==> src/rtl/fifo_pkg.sv <==
// rtl/fifo_pkg.sv - shared FIFO widths and drain controller state type
package fifo_pkg;

  localparam int FIFO_DATA_W    = 8;
  localparam int FIFO_BUF_WIDTH = 3;

  typedef enum logic {
    ST_IDLE  = 1'b0,
    ST_BURST = 1'b1
  } drain_state_t;

endpackage

==> src/rtl/fifo_skid2.sv <==
// rtl/fifo_skid2.sv - two-entry in-order buffer between FIFO read port and output stream
module fifo_skid2 #(
  parameter int DATA_W = 8
) (
  input  logic              clk,
  input  logic              rst_n,
  input  logic              push,
  input  logic [DATA_W-1:0] data_in,
  input  logic              pop,
  output logic [DATA_W-1:0] head,
  output logic [1:0]        occ
);

  logic [DATA_W-1:0] r_mem [2];
  logic              r_wr_ptr;
  logic              r_rd_ptr;
  logic [1:0]        r_occ;

  assign head = r_mem[r_rd_ptr];
  assign occ  = r_occ;

  always_ff @(posedge clk or negedge rst_n) begin
    if (!rst_n) begin
      r_mem[0] <= '0;
      r_mem[1] <= '0;
      r_wr_ptr <= 1'b0;
      r_rd_ptr <= 1'b0;
      r_occ    <= 2'd0;
    end else begin
      if (push) begin
        r_mem[r_wr_ptr] <= data_in;
        r_wr_ptr        <= ~r_wr_ptr;
      end
      if (pop) begin
        r_rd_ptr <= ~r_rd_ptr;
      end
      case ({push, pop})
        2'b10:   r_occ <= r_occ + 2'd1;
        2'b01:   r_occ <= r_occ - 2'd1;
        default: r_occ <= r_occ;
      endcase
    end
  end

endmodule

==> src/rtl/fifo_burst_drain.sv <==
// rtl/fifo_burst_drain.sv - pops a registered-read FIFO and re-emits bytes in framed bursts
module fifo_burst_drain
  import fifo_pkg::*;
#(
  parameter int DATA_W    = FIFO_DATA_W,
  parameter int BUF_WIDTH = FIFO_BUF_WIDTH,
  parameter int BURST_LEN = 4
) (
  input  logic               clk,
  input  logic               rst_n,
  input  logic               fifo_empty,
  input  logic [BUF_WIDTH:0] fifo_count,
  input  logic [DATA_W-1:0]  fifo_data,
  output logic               fifo_rd_en,
  input  logic               flush,
  output logic [DATA_W-1:0]  m_data,
  output logic               m_valid,
  output logic               m_last,
  input  logic               m_ready,
  output logic               busy
);

  localparam logic [BUF_WIDTH:0] L_BURST = (BUF_WIDTH + 1)'(BURST_LEN);

  drain_state_t       r_state;
  drain_state_t       w_state_nxt;
  logic [BUF_WIDTH:0] r_issue_rem;
  logic [BUF_WIDTH:0] r_out_rem;
  logic               r_inflight;

  logic [1:0]         w_occ;
  logic [DATA_W-1:0]  w_head;
  logic               w_pop_now;
  logic               w_room;
  logic               w_norm_start;
  logic               w_flush_start;
  logic [BUF_WIDTH:0] w_start_len;

  fifo_skid2 #(.DATA_W(DATA_W)) u_skid (
    .clk     (clk),
    .rst_n   (rst_n),
    .push    (r_inflight),
    .data_in (fifo_data),
    .pop     (w_pop_now),
    .head    (w_head),
    .occ     (w_occ)
  );

  assign m_valid   = (w_occ != 2'd0);
  assign m_data    = w_head;
  assign m_last    = m_valid && (r_out_rem == (BUF_WIDTH + 1)'(1));
  assign busy      = (r_state == ST_BURST);
  assign w_pop_now = m_valid && m_ready;

  // Counts bytes already buffered plus the one on the FIFO read port, net of this cycle's beat.
  assign w_room = ({1'b0, w_occ} + {2'b00, r_inflight}) < (3'd2 + {2'b00, w_pop_now});

  assign fifo_rd_en = busy && (r_issue_rem != '0) && !fifo_empty && w_room;

  assign w_norm_start  = (fifo_count >= L_BURST);
  assign w_flush_start = flush && !fifo_empty && !w_norm_start;
  assign w_start_len   = w_norm_start ? L_BURST : fifo_count;

  always_comb begin
    w_state_nxt = r_state;
    case (r_state)
      ST_IDLE:  if (w_norm_start || w_flush_start) w_state_nxt = ST_BURST;
      ST_BURST: if (w_pop_now && m_last)           w_state_nxt = ST_IDLE;
      default:  w_state_nxt = ST_IDLE;
    endcase
  end

  always_ff @(posedge clk or negedge rst_n) begin
    if (!rst_n) begin
      r_state     <= ST_IDLE;
      r_issue_rem <= '0;
      r_out_rem   <= '0;
      r_inflight  <= 1'b0;
    end else begin
      r_state    <= w_state_nxt;
      r_inflight <= fifo_rd_en;
      if (r_state == ST_IDLE && w_state_nxt == ST_BURST) begin
        r_issue_rem <= w_start_len;
        r_out_rem   <= w_start_len;
      end else begin
        if (fifo_rd_en) r_issue_rem <= r_issue_rem - (BUF_WIDTH + 1)'(1);
        if (w_pop_now)  r_out_rem   <= r_out_rem - (BUF_WIDTH + 1)'(1);
      end
    end
  end

endmodule
==> config.mk <==
export PLATFORM = asap7
export DESIGN_NAME = fifo_burst_drain
export DESIGN_NICKNAME = d
export VERILOG_FILES = /design/src/rtl/fifo_pkg.sv /design/src/rtl/fifo_skid2.sv /design/src/rtl/fifo_burst_drain.sv
export SDC_FILE = /design/constraint.sdc
export NUM_CORES = 1
export LEC_CHECK = 0
export BUFFER_PORTS_ARGS = -buffer_cell BUFx2_ASAP7_75t_R
export CORE_ASPECT_RATIO = 0.7
export CORE_MARGIN = 1
export CORE_UTILIZATION = 56
export CORNER = TC
export CTS_CLUSTER_DIAMETER = 5
export DETAILED_ROUTE_END_ITERATION = 7
export GPL_ROUTABILITY_DRIVEN = 0
export PLACE_DENSITY = 0.86
export SLEW_MARGIN = 10
export SYNTH_ARGS = -nofsm -noshare
export SYNTH_HDL_FRONTEND = slang
export SYNTH_SLANG_ARGS = --single-unit
==> constraint.sdc <==
# times in ps, capacitances in fF
create_clock -name clk -period 270 [get_ports clk]
set_input_delay 0 -clock clk [delete_from_list [all_inputs] [get_ports clk]]
set_output_delay 0 -clock clk [all_outputs]
set_load 0.5 [all_outputs]
==> results.sh, run 1 <==
export IMPL_status="complete, no violations"
export IMPL_finalNetCount=264
export IMPL_power_per_cell_area_nw_per_um2=23800
export IMPL_period_share_pct=93.3
export IMPL_grt_total_usage_pct=8.07
export IMPL_hold_start="fifo_data[3]"
export IMPL_r2r_setup_slack_ps=33
export IMPL_io_buffers=28
export IMPL_postCtsHoldBufs=25
export IMPL_vias=1751
export IMPL_fin_tns_setup_ps=0
export IMPL_fillCellCount=185
export IMPL_ys_seq_area_share_pct=48.4
export IMPL_vias_per_cell=6.17
export IMPL_grt_max_degree=31
export IMPL_drive_gt1_share_pct=39.4
export IMPL_ctsResizeCount=0
export IMPL_dp_hpwl_um=319
export IMPL_startpoint_type="flop"
export IMPL_antenna_left=0
export IMPL_p_leak_nw=18.9
export IMPL_worstMarginPinSlew_ps=157
export IMPL_dieArea_um2=72.3
export IMPL_cts_tree="done"
export IMPL_grt_pass1_vias=1718
export IMPL_synth_area_um2=23.5
export IMPL_finalHoldViolations=0
export IMPL_syn_inst=159
export IMPL_die_y_um=7.42
export IMPL_total_power_w=0.000717
export IMPL_drtIter0Drc=33
export IMPL_cts_made_buffers=5
export IMPL_drv_slew=0
export IMPL_post_cts_setup_buffers=0
export IMPL_min_period_ps=252
export IMPL_ys_types=28
export IMPL_row_count=19
export IMPL_drc=0
export IMPL_skew_ps=4.08
export IMPL_ioPinCount=29
export IMPL_synth_warnings=1
export IMPL_grt_ovfl_total=0
export IMPL_core_um2=39.3
export IMPL_avgSynthCellArea_um2=0.148
export IMPL_r2r_start="busy"
export IMPL_hold_class="input port to flop"
export IMPL_critPathArrivalTime_ps=252
export IMPL_cts_sinks=30
export IMPL_root_buffer="BUFx2"
export IMPL_max_freq_mhz=3970
export IMPL_cp_end_kind="output pin"
export IMPL_rsz0062_at_grt="false"
export IMPL_vdd_drop_max_mv=6.53
export IMPL_critPathKind="flop to output pin"
export IMPL_die_w_um=9.74
export IMPL_clk_latency_ps=50
export IMPL_crit_start="r_inflight"
export IMPL_first_pass_iters=3
export IMPL_area_delta_synth_final_pct=28.1
export IMPL_wirelength_um=448
export IMPL_ys_ff_latch=30
export IMPL_clk_pin_slew_ps=26
export IMPL_h_tree_depth=2
export IMPL_crit_path_max_fanout=7
export IMPL_worstPathRequired_ps=270
export IMPL_drv_cap=0
export IMPL_slew_headroom_pct=51.0
export IMPL_diodes=0
export IMPL_grt_pass1_wl_um=756
export IMPL_cts_path_max_buffers=2
export IMPL_wl_per_cell_um=1.58
export IMPL_floorplan_initialDensity_pct=59.7
export IMPL_setup_viol=0
## report_power, final
group	switching, W	leakage (nW)	total, W	internal (W)
clock	0.0000408	0.580	0.0000719	0.0000312
combinational	0.000145	13.2	0.000353	0.000208
sequential	0.0000780	5.14	0.000292	0.000214
total	0.000264	18.9	0.000717	0.000453
## final timing paths
path,cells after the start,to
worst max-delay path,4,fifo_rd_en
worst min-delay path,4,u_skid.r_mem[11]
worst max register to register,4,r_issue_rem[1]
worst min register to register,1,r_issue_rem[3]
max in group asynchronous,4,r_inflight
min in group asynchronous,4,u_skid.r_mem[8]
## area by class of cell
type                            count  area [um^2]  share of cell area [%]
Inverter                           16        0.714                    2.37
Clock buffer                        6        0.539                    1.79
Tie cell                           30         1.31                    4.36
Sequential cell                    30         11.4                    37.8
Timing Repair Buffer               58         4.24                    14.1
Multi-Input combinational cell    106         10.8                    35.9
Tap cell                           38         1.11                    3.68
## cells in the final DEF, fill, tap and decap left out, drive strengths merged, types with 4 or more instances in the layout
cell type and n:
BUF 64, DFFASRHQN 30, TIEHI 30, AO21 24, NOR2 19, INV 16
NAND2 12, OA21 11, AND2 5, XNOR2 5, AND5 4, AOI21 4
OR3 4
## metal layers
layer / GRT usage, % / part of all wire, % / routed length (um) / up-vias
M6: 0 / 0 / 0 / 0
M5: 3.15 / 5.4 / 24 / 0
M4: 3.56 / 8.7 / 39 / 29
M7: 0 / 0 / 0 / -
M1: - / - / - / 678
M2: 16.5 / 35 / 155 / 938
M3: 16.4 / 51 / 228 / 106
## worst max-delay path, cell delays in order, from the launching register on
cell and delay [ps]:
DFFASRHQNx1 88, AO21x1 39, AO21x1 28, AND2x2 27, BUFx2 19
## logic make-up (layout without fill, tap and decap cells)
family | Yosys count | after routing | share of synthesized area, %
buffers and inverters | 22 | 80 | 5.40
xor gates and xnor gates | 6 | 6 | 4.10
and+or+nand+nor | 53 | 53 | 21.0
AOI/OAI and AO/OA | 47 | 47 | 20.9
other | 1 | 30 | 0.186
DFF | 30 | 30 | 48.4
## state kept, by name (all words and copies together), names as in the netlist
name / count
u_skid.occ: 2
r_inflight: 1
busy: 1
r_issue_rem: 4
u_skid.r_rd_ptr: 1
r_out_rem: 4
u_skid.r_mem: 16
u_skid.r_wr_ptr: 1
## cells in the mapped netlist
| cell | instances | share of area [%] |
|---|---|---|
| OA21x2 | 11 | 4.8 |
| NOR2x1 | 19 | 7.1 |
| OA31x2 | 1 | 0.93 |
| BUFx6f | 1 | 0.62 |
| XNOR2x2 | 5 | 3.4 |
| INVx1 | 15 | 2.8 |
| OR4x1 | 2 | 0.87 |
| BUFx3 | 3 | 1.1 |
| INVx2 | 1 | 0.25 |
| AO21x1 | 24 | 8.9 |
| NOR3x1 | 1 | 0.68 |
| AND5x1 | 4 | 2.0 |
| AO31x2 | 1 | 0.99 |
| TIEHIx1 | 1 | 0.19 |
| OR2x2 | 2 | 0.74 |
| AND3x1 | 2 | 0.74 |
| OAI21x1 | 1 | 0.50 |
| OA211x2 | 3 | 1.5 |
| NAND2x2 | 1 | 0.62 |
| AOI21x1 | 4 | 2.0 |
| DFFASRHQNx1 | 30 | 48 |
| OR3x1 | 4 | 1.5 |
| AND4x1 | 2 | 0.87 |
| AND2x2 | 5 | 1.9 |
| NAND2x1 | 11 | 4.1 |
| BUFx2 | 2 | 0.62 |
| XOR2x2 | 1 | 0.68 |
| OA22x2 | 2 | 1.2 |
## per-stage QoR
| stage | worst slack (ps) | std cells | util (%) | hold slack (ps) | instance area, um^2 |
|---|---|---|---|---|---|
| floorplan | 58.2 | 188 | - | -21.2 | 24.8 |
| global placement | 43.3 | 249 | 69.8 | 25.7 | 27.4 |
| detailed placement | 39.3 | 249 | 69.8 | 26.3 | 27.4 |
| CTS | 18.1 | 280 | 75.8 | 0.0850 | 29.8 |
| global route | 7.73 | 284 | 76.5 | 1.27 | 30.1 |
| finish | 18.2 | 284 | 76.5 | 3.67 | 30.1 |
Power figures use the tool's default switching activity.
==> inputs of run 2 (changes only) <==
--- a/config.mk
+++ b/config.mk
@@ -5,15 +5,15 @@
 export SDC_FILE = /design/constraint.sdc
 export NUM_CORES = 1
 export LEC_CHECK = 0
+export ABC_AREA = 1
 export BUFFER_PORTS_ARGS = -buffer_cell BUFx2_ASAP7_75t_R
 export CORE_ASPECT_RATIO = 0.7
-export CORE_MARGIN = 1
-export CORE_UTILIZATION = 56
+export CORE_UTILIZATION = 57
 export CORNER = TC
 export CTS_CLUSTER_DIAMETER = 5
 export DETAILED_ROUTE_END_ITERATION = 7
 export GPL_ROUTABILITY_DRIVEN = 0
-export PLACE_DENSITY = 0.86
+export PLACE_DENSITY = 0.87
 export SLEW_MARGIN = 10
 export SYNTH_ARGS = -nofsm -noshare
 export SYNTH_HDL_FRONTEND = slang
==> run 2 against run 1 <==
  * Sequential power up 4%
  * Highest routed layer unchanged
  * Worst hold slack gained 0.99 ps
  * Setup slack worse by 6.4 ps
  * Critical path type unchanged
  * Via count is 13% higher
==> results.sh, run 2 <==
export IMPL_status="complete, no violations"
export IMPL_netlist_area_leader_share_pct=45.2
export IMPL_reg_top3="u_skid.r_mem (16), r_issue_rem (4), r_out_rem (4)"
export IMPL_final_cell_mix="BUFx2, NAND2x1, DFFASRHQNx1, TIEHIx1, OA21x2"
export IMPL_vias_per_cell=6.11
export IMPL_period_share_pct=95.6
export IMPL_cts_path_max_buffers=2
export IMPL_setup_ws_ps=11.9
export IMPL_clk_latency_ps=52
export IMPL_synthMostInstantiatedCell="NAND2x1"
export IMPL_fillCellCount=182
export IMPL_drv_cap=0
export IMPL_hold_class="input port to flop"
export IMPL_dp_hpwl_um=321
export IMPL_ioPinCount=29
export IMPL_worst_path_max_delay_cell="DFFASRHQNx1"
export IMPL_ys_ff_latch=30
export IMPL_syn_inst=172
export IMPL_largest_register="u_skid.r_mem"
export IMPL_dieArea_um2=75.1
export IMPL_grt_pass1_vias=1849
export IMPL_die_y_um=7.56
export IMPL_total_power_w=0.000919
export IMPL_synthArstFlopShare_pct=100
export IMPL_core_um2=42.6
export IMPL_min_period_ps=258
export IMPL_wirelength_um=519
export IMPL_antenna_left=0
export IMPL_power_per_cell_area_nw_per_um2=26900
export IMPL_worstMarginPinSlew_ps=133
export IMPL_ys_top_cells_by_area="DFFASRHQNx1, NAND2x1, OA21x2"
export IMPL_synthTopCellsByCount="NAND2x1, DFFASRHQNx1, OA21x2"
export IMPL_p_leak_nw=23.6
export IMPL_clk_pin_slew_ps=29
export IMPL_rsz0062_at_grt="false"
export IMPL_worstPathRequired_ps=270
export IMPL_area_delta_synth_final_pct=35.7
export IMPL_drive_gt1_share_pct=45.8
export IMPL_critPathArrivalTime_ps=258
export IMPL_drc=0
export IMPL_startpoint_type="flop"
export IMPL_h_tree_depth=2
export IMPL_ys_flop_type="DFFASRHQNx1"
export IMPL_slew_headroom_pct=58.4
export IMPL_fin_tns_setup_ps=0
export IMPL_cts_sinks=30
export IMPL_grt_total_usage_pct=8.80
export IMPL_diodes=0
export IMPL_grt_pass1_wl_um=828
export IMPL_setup_viol=0
export IMPL_ys_seq_area_share_pct=45.2
export IMPL_grt_max_degree=31
export IMPL_max_freq_mhz=3870
export IMPL_max_stage_delay_ps=86
export IMPL_finalNetCount=300
export IMPL_crit_chain="NAND2x2 > AOI21x1 > OAI21x1 > INVx3 > NOR2x2 > BUFx2"
export IMPL_critPathKind="flop to output pin"
export IMPL_cp_end_kind="output pin"
export IMPL_skew_ps=4.25
export IMPL_largest_reg_flops=16
export IMPL_drv_slew=0
export IMPL_avgSynthCellArea_um2=0.146
export IMPL_grt_ovfl_total=0
export IMPL_ctsResizeCount=0
export IMPL_cts_made_buffers=5
export IMPL_yosysTopAreaCell="DFFASRHQNx1"
export IMPL_synth_warnings=1
export IMPL_vias=1981
export IMPL_final_common_cell="BUFx2"
export IMPL_die_w_um=9.94
export IMPL_vdd_drop_max_mv=8.95
export IMPL_root_buffer="BUFx2"
export IMPL_ys_types=22
export IMPL_crit_path_max_fanout=5
export IMPL_io_buffers=28
export IMPL_first_pass_iters=2
export IMPL_wl_per_cell_um=1.60
export IMPL_floorplan_initialDensity_pct=59.1
export IMPL_drtIter0Drc=21
export IMPL_finalHoldViolations=0
export IMPL_row_count=20
export IMPL_cts_tree="done"
export IMPL_pre_cts_ws_ps=24.6
export IMPL_synth_area_um2=25.2
-- run 2: cell types whose count changed after synthesis, sizes merged, moves of 3 or more --
cell,before,now
NAND3,0,3
OA211,3,0
AO21,24,4
AOI21,4,13
NOR2,19,7
XOR2,1,8
AND2,5,10
NAND2,12,36
AND5,4,0
XNOR2,5,0
OAI21,1,11
OA21,11,16
-- run 2: final cells by class --
class | instances | area, um^2 | share of cell area (%)
tap | 40 | 1.17 | 3.41
tie | 30 | 1.31 | 3.84
multi-input combinational | 119 | 12.5 | 36.6
timing repair buffer | 80 | 6.12 | 17.9
sequential | 30 | 11.4 | 33.3
clock buffer | 7 | 0.773 | 2.26
inverter | 17 | 0.831 | 2.43
clock inverter | 1 | 0.0729 | 0.213
-- run 2: timing repair --
| item | in CTS | in global routing |
|---|---|---|
| setup endpoints to repair | 0 | 1 |
| endpoints found under the hold margin | 53 | 3 |
| hold buffers | 38 | 2 |
| setup buffers | 0 | 4 |
-- run 2: report_power, final --
part	switching [W]	total, W	internal [W]	leakage, nW
combinational	0.000240	0.000515	0.000275	17.1
sequential	0.0000719	0.000305	0.000233	5.45
clock	0.0000480	0.0000991	0.0000511	1.03
-- run 2: final timing paths --
kind                                from              end  slack (ps)  cells after the start
min                         fifo_data[0]  u_skid.r_mem[8]           5                      4
min in group asynchronous          rst_n     r_out_rem[3]          11                      4
max reg2reg                         busy   r_issue_rem[1]          15                      8
max in group asynchronous          rst_n   r_issue_rem[3]         225                      4
max                        u_skid.occ[0]       fifo_rd_en          12                      6
min reg2reg                 r_out_rem[2]     r_out_rem[2]          67                      2
-- run 2: metrics by stage --
step           std cells  utilization, %  cell area, um^2  hold WS, ps
4_1_cts              318            78.9             33.6        0.635
3_3_place_gp         272            70.4             30.0         27.1
2_1_floorplan        201               -             26.4        -21.2
6_report             324            80.2             34.2         4.66
3_5_place_dp         272            70.4             30.0         26.2
5_1_grt              324            80.2             34.2        0.155
-- run 2: worst max-delay path: cells and delay by family (launching register included) --
| family | cells | cell delay, ps |
|---|---|---|
| AOI/OAI and AO/OA | 2 | 46 |
| and+or+nand+nor | 2 | 40 |
| DFF | 1 | 86 |
| buffers and inverters | 2 | 34 |
-- run 2: per-layer routing --
layer	track usage, %	wire, um	vias to the layer above
M6	0	0	0
M7	0	0	-
M2	19.3	178	1074
M3	17.1	256	136
M1	-	-	744
M4	3.53	56	27
M5	3.55	26	0
-- run 2: logic make-up after synthesis --
kind of cell / after synthesis / share of synthesized area [%]
AND/OR/NAND/NOR: 65 / 24.4
AO/OA/AOI/OAI: 46 / 20.2
flip-flops: 30 / 45.2
buffers and inverters: 22 / 4.92
XOR/XNOR: 8 / 5.10
other: 1 / 0.174
==> inputs of run 3 (changes only) <==
--- a/config.mk
+++ b/config.mk
@@ -8,12 +8,13 @@
 export ABC_AREA = 1
 export BUFFER_PORTS_ARGS = -buffer_cell BUFx2_ASAP7_75t_R
 export CORE_ASPECT_RATIO = 0.7
-export CORE_UTILIZATION = 57
+export CORE_UTILIZATION = 45
 export CORNER = TC
 export CTS_CLUSTER_DIAMETER = 5
 export DETAILED_ROUTE_END_ITERATION = 7
 export GPL_ROUTABILITY_DRIVEN = 0
-export PLACE_DENSITY = 0.87
+export GPL_TIMING_DRIVEN = 0
+export PLACE_DENSITY = 0.73
 export SLEW_MARGIN = 10
 export SYNTH_ARGS = -nofsm -noshare
 export SYNTH_HDL_FRONTEND = slang
==> run 3 against run 2 <==
  * Clock skew is 0.053 ps lower
  * First-iteration DRC count is 24% higher
  * Register-to-register slack better by 4 ps
  * Via count is 7.1% lower
  * Clock power is 6.0% lower
  * Critical path depth is 1 higher
  * Clock-buffer cell count is 1 higher
  * Critical endpoint unchanged
  * Highest routed layer unchanged
==> results.sh, run 3 (same netlist as run 2, synthesis figures left out) <==
export IMPL_dieArea_um2=90.3
export IMPL_first_pass_iters=3
export IMPL_clk_latency_ps=49
export IMPL_pre_cts_ws_ps=2.36
export IMPL_hold_start="fifo_data[6]"
export IMPL_cp_end_kind="output pin"
export IMPL_worst_path_max_delay_cell="DFFASRHQNx1"
export IMPL_die_w_um=10.9
export IMPL_grt_ovfl_total=0
export IMPL_slew_headroom_pct=60.7
export IMPL_cts_path_max_buffers=2
export IMPL_p_clk_share_pct=10.6
export IMPL_largest_reg_flops=16
export IMPL_die_y_um=8.26
export IMPL_ff_latch_area_um2=11.4
export IMPL_ctsResizeCount=0
export IMPL_ff2ff_path_depth=8
export IMPL_netSwitchingFraction_pct=38.6
export IMPL_reg2reg_to="r_issue_rem[1]"
export IMPL_critPathKind="flop to output pin"
export IMPL_clk_pin_slew_ps=28
export IMPL_h_tree_depth=2
export IMPL_grt_pass1_vias=1745
export IMPL_stdcell_count=316
export IMPL_skew_ps=4.19
export IMPL_r2r_setup_slack_ps=19
export IMPL_crit_family="flip-flops"
export IMPL_min_period_ps=259
export IMPL_crit_chain="BUFx6f > NAND2x2 > AOI21x1 > OAI21x1 > INVx3 > NOR2x2 > BUFx2"
export IMPL_max_stage_delay_ps=72
export IMPL_critPathArrivalTime_ps=259
export IMPL_cts_made_buffers=5
export IMPL_wl_per_cell_um=1.38
export IMPL_period_share_pct=95.8
export IMPL_cts_tree="done"
export IMPL_setup_viol=0
export IMPL_grt_pass1_wl_um=739
export IMPL_r2r_start="u_skid.occ[1]"
export IMPL_p_leak_nw=22.4
export IMPL_final_cell_mix="BUFx2, NAND2x1, DFFASRHQNx1, TIEHIx1, OA21x2"
export IMPL_drtIter0Drc=26
export IMPL_root_buffer="BUFx2"
export IMPL_reg_top3="u_skid.r_mem (16), r_issue_rem (4), r_out_rem (4)"
export IMPL_cp_num_buf_inv=3
export IMPL_finalNetCount=288
export IMPL_power_per_cell_area_nw_per_um2=26300
export IMPL_pwr_share_seq_pct=33.6
export IMPL_hold_slack_ps=3.87
export IMPL_vias_per_cell=5.83
export IMPL_vdd_drop_max_mv=8.50
export IMPL_hold_class="input port to flop"
export IMPL_drv_slew=0
export IMPL_max_freq_mhz=3870
export IMPL_internal_power_w=0.000538
export IMPL_core_um2=52.9
export IMPL_fillCellCount=283
export IMPL_startpoint_type="flop"
export IMPL_status="complete, no violations"
export IMPL_crit_path_max_fanout=4
export IMPL_diodes=0
export IMPL_io_buffers=28
export IMPL_drive_gt1_share_pct=43.4
export IMPL_grt_total_usage_pct=6.36
export IMPL_multi_input_area_um2=12.5
export IMPL_switchingPower_w=0.000338
export IMPL_vias=1841
export IMPL_wirelength_um=436
export IMPL_worstMarginPinSlew_ps=126
export IMPL_antenna_left=0
export IMPL_finalHoldViolations=0
export IMPL_grt_max_degree=31
export IMPL_drv_cap=0
export IMPL_place_inst=273
export IMPL_holdPathEnd="u_skid.r_mem[6]"
export IMPL_worstPathRequired_ps=270
export IMPL_largest_register="u_skid.r_mem"
export IMPL_area_delta_synth_final_pct=32.2
export IMPL_whs_path_depth=4
export IMPL_dp_hpwl_um=320
export IMPL_final_common_cell="BUFx2"
export IMPL_cts_sinks=30
export IMPL_floorplan_initialDensity_pct=47.5
export IMPL_drc=0
export IMPL_setup_ws_ps=11.4
export IMPL_ioPinCount=29
export IMPL_row_count=22
export IMPL_comb_power_share_pct=55.8
==> run 3: cell count changes in the layout (fill, tap and decap cells not counted), sizes merged <==
| cell | before | now |
|---|---|---|
| INV | 18 | 17 |
| BUF | 87 | 76 |
==> run 3: how the worst max path moves through the flow <==
| stage | from | to | cells past startpoint |
|---|---|---|---|
| 3_3_place_gp | u_skid.occ[1] | r_issue_rem[2] | 7 |
| 3_5_place_dp | u_skid.occ[1] | r_issue_rem[2] | 7 |
| 6_report | u_skid.occ[1] | fifo_rd_en | 7 |
| 5_1_grt | u_skid.occ[1] | fifo_rd_en | 7 |
| 4_1_cts | u_skid.occ[1] | fifo_rd_en | 7 |
| 2_1_floorplan | u_skid.occ[1] | r_issue_rem[0] | 7 |
==> run 3: layout make-up <==
class | count | share of cell area (%)
tie | 30 | 3.95
sequential | 30 | 34.2
timing repair buffer | 63 | 14.2
inverter | 17 | 2.50
clock buffer | 8 | 2.46
multi-input combinational | 119 | 37.6
tap | 44 | 3.86
buffer | 5 | 1.23
==> run 3: timing repair <==
item / 4_1_cts / 5_1_grt
setup buffers: 4 / 1
pin swaps: 0 / 1
setup endpoints to repair: 1 / 1
gates cloned: 0 / 0
hold buffers: 29 / 1
hold endpoints to repair: 53 / 1
==> run 3: worst min-delay path: stages <==
cell and delay [ps]:
BUFx2 15, BUFx2 17, BUFx2 18, OA21x2 22
==> run 3: stage by stage <==
stage	util [%]	power [W]	TNS, ps	cell area, um^2
6_report	62.8	0.000876	0	33.3
5_1_grt	62.8	0.000915	-0.573	33.3
4_1_cts	62.5	0.000878	0	33.1
3_5_place_dp	56.2	0.000763	0	29.8
3_3_place_gp	56.2	0.000758	0	29.8
2_1_floorplan	-	0.000681	0	26.4
==> run 3: power by group through the flow <==
stage               combinational (W)   clock, W  sequential, W
floorplan                    0.000382          0       0.000299
global placement             0.000454          0       0.000304
detailed placement           0.000457          0       0.000306
CTS                          0.000488  0.0000947       0.000295
global route                 0.000516  0.0000991       0.000299
finish                       0.000489  0.0000932       0.000294
==> run 3: layer usage <==
layer,vias up,GRT usage [%],routed length (um)
M2,997,14.1,167
M1,720,-,-
M5,0,3.57,30
M7,-,0,0
M3,97,11.8,198
M6,0,0,0
M4,27,1.85,39
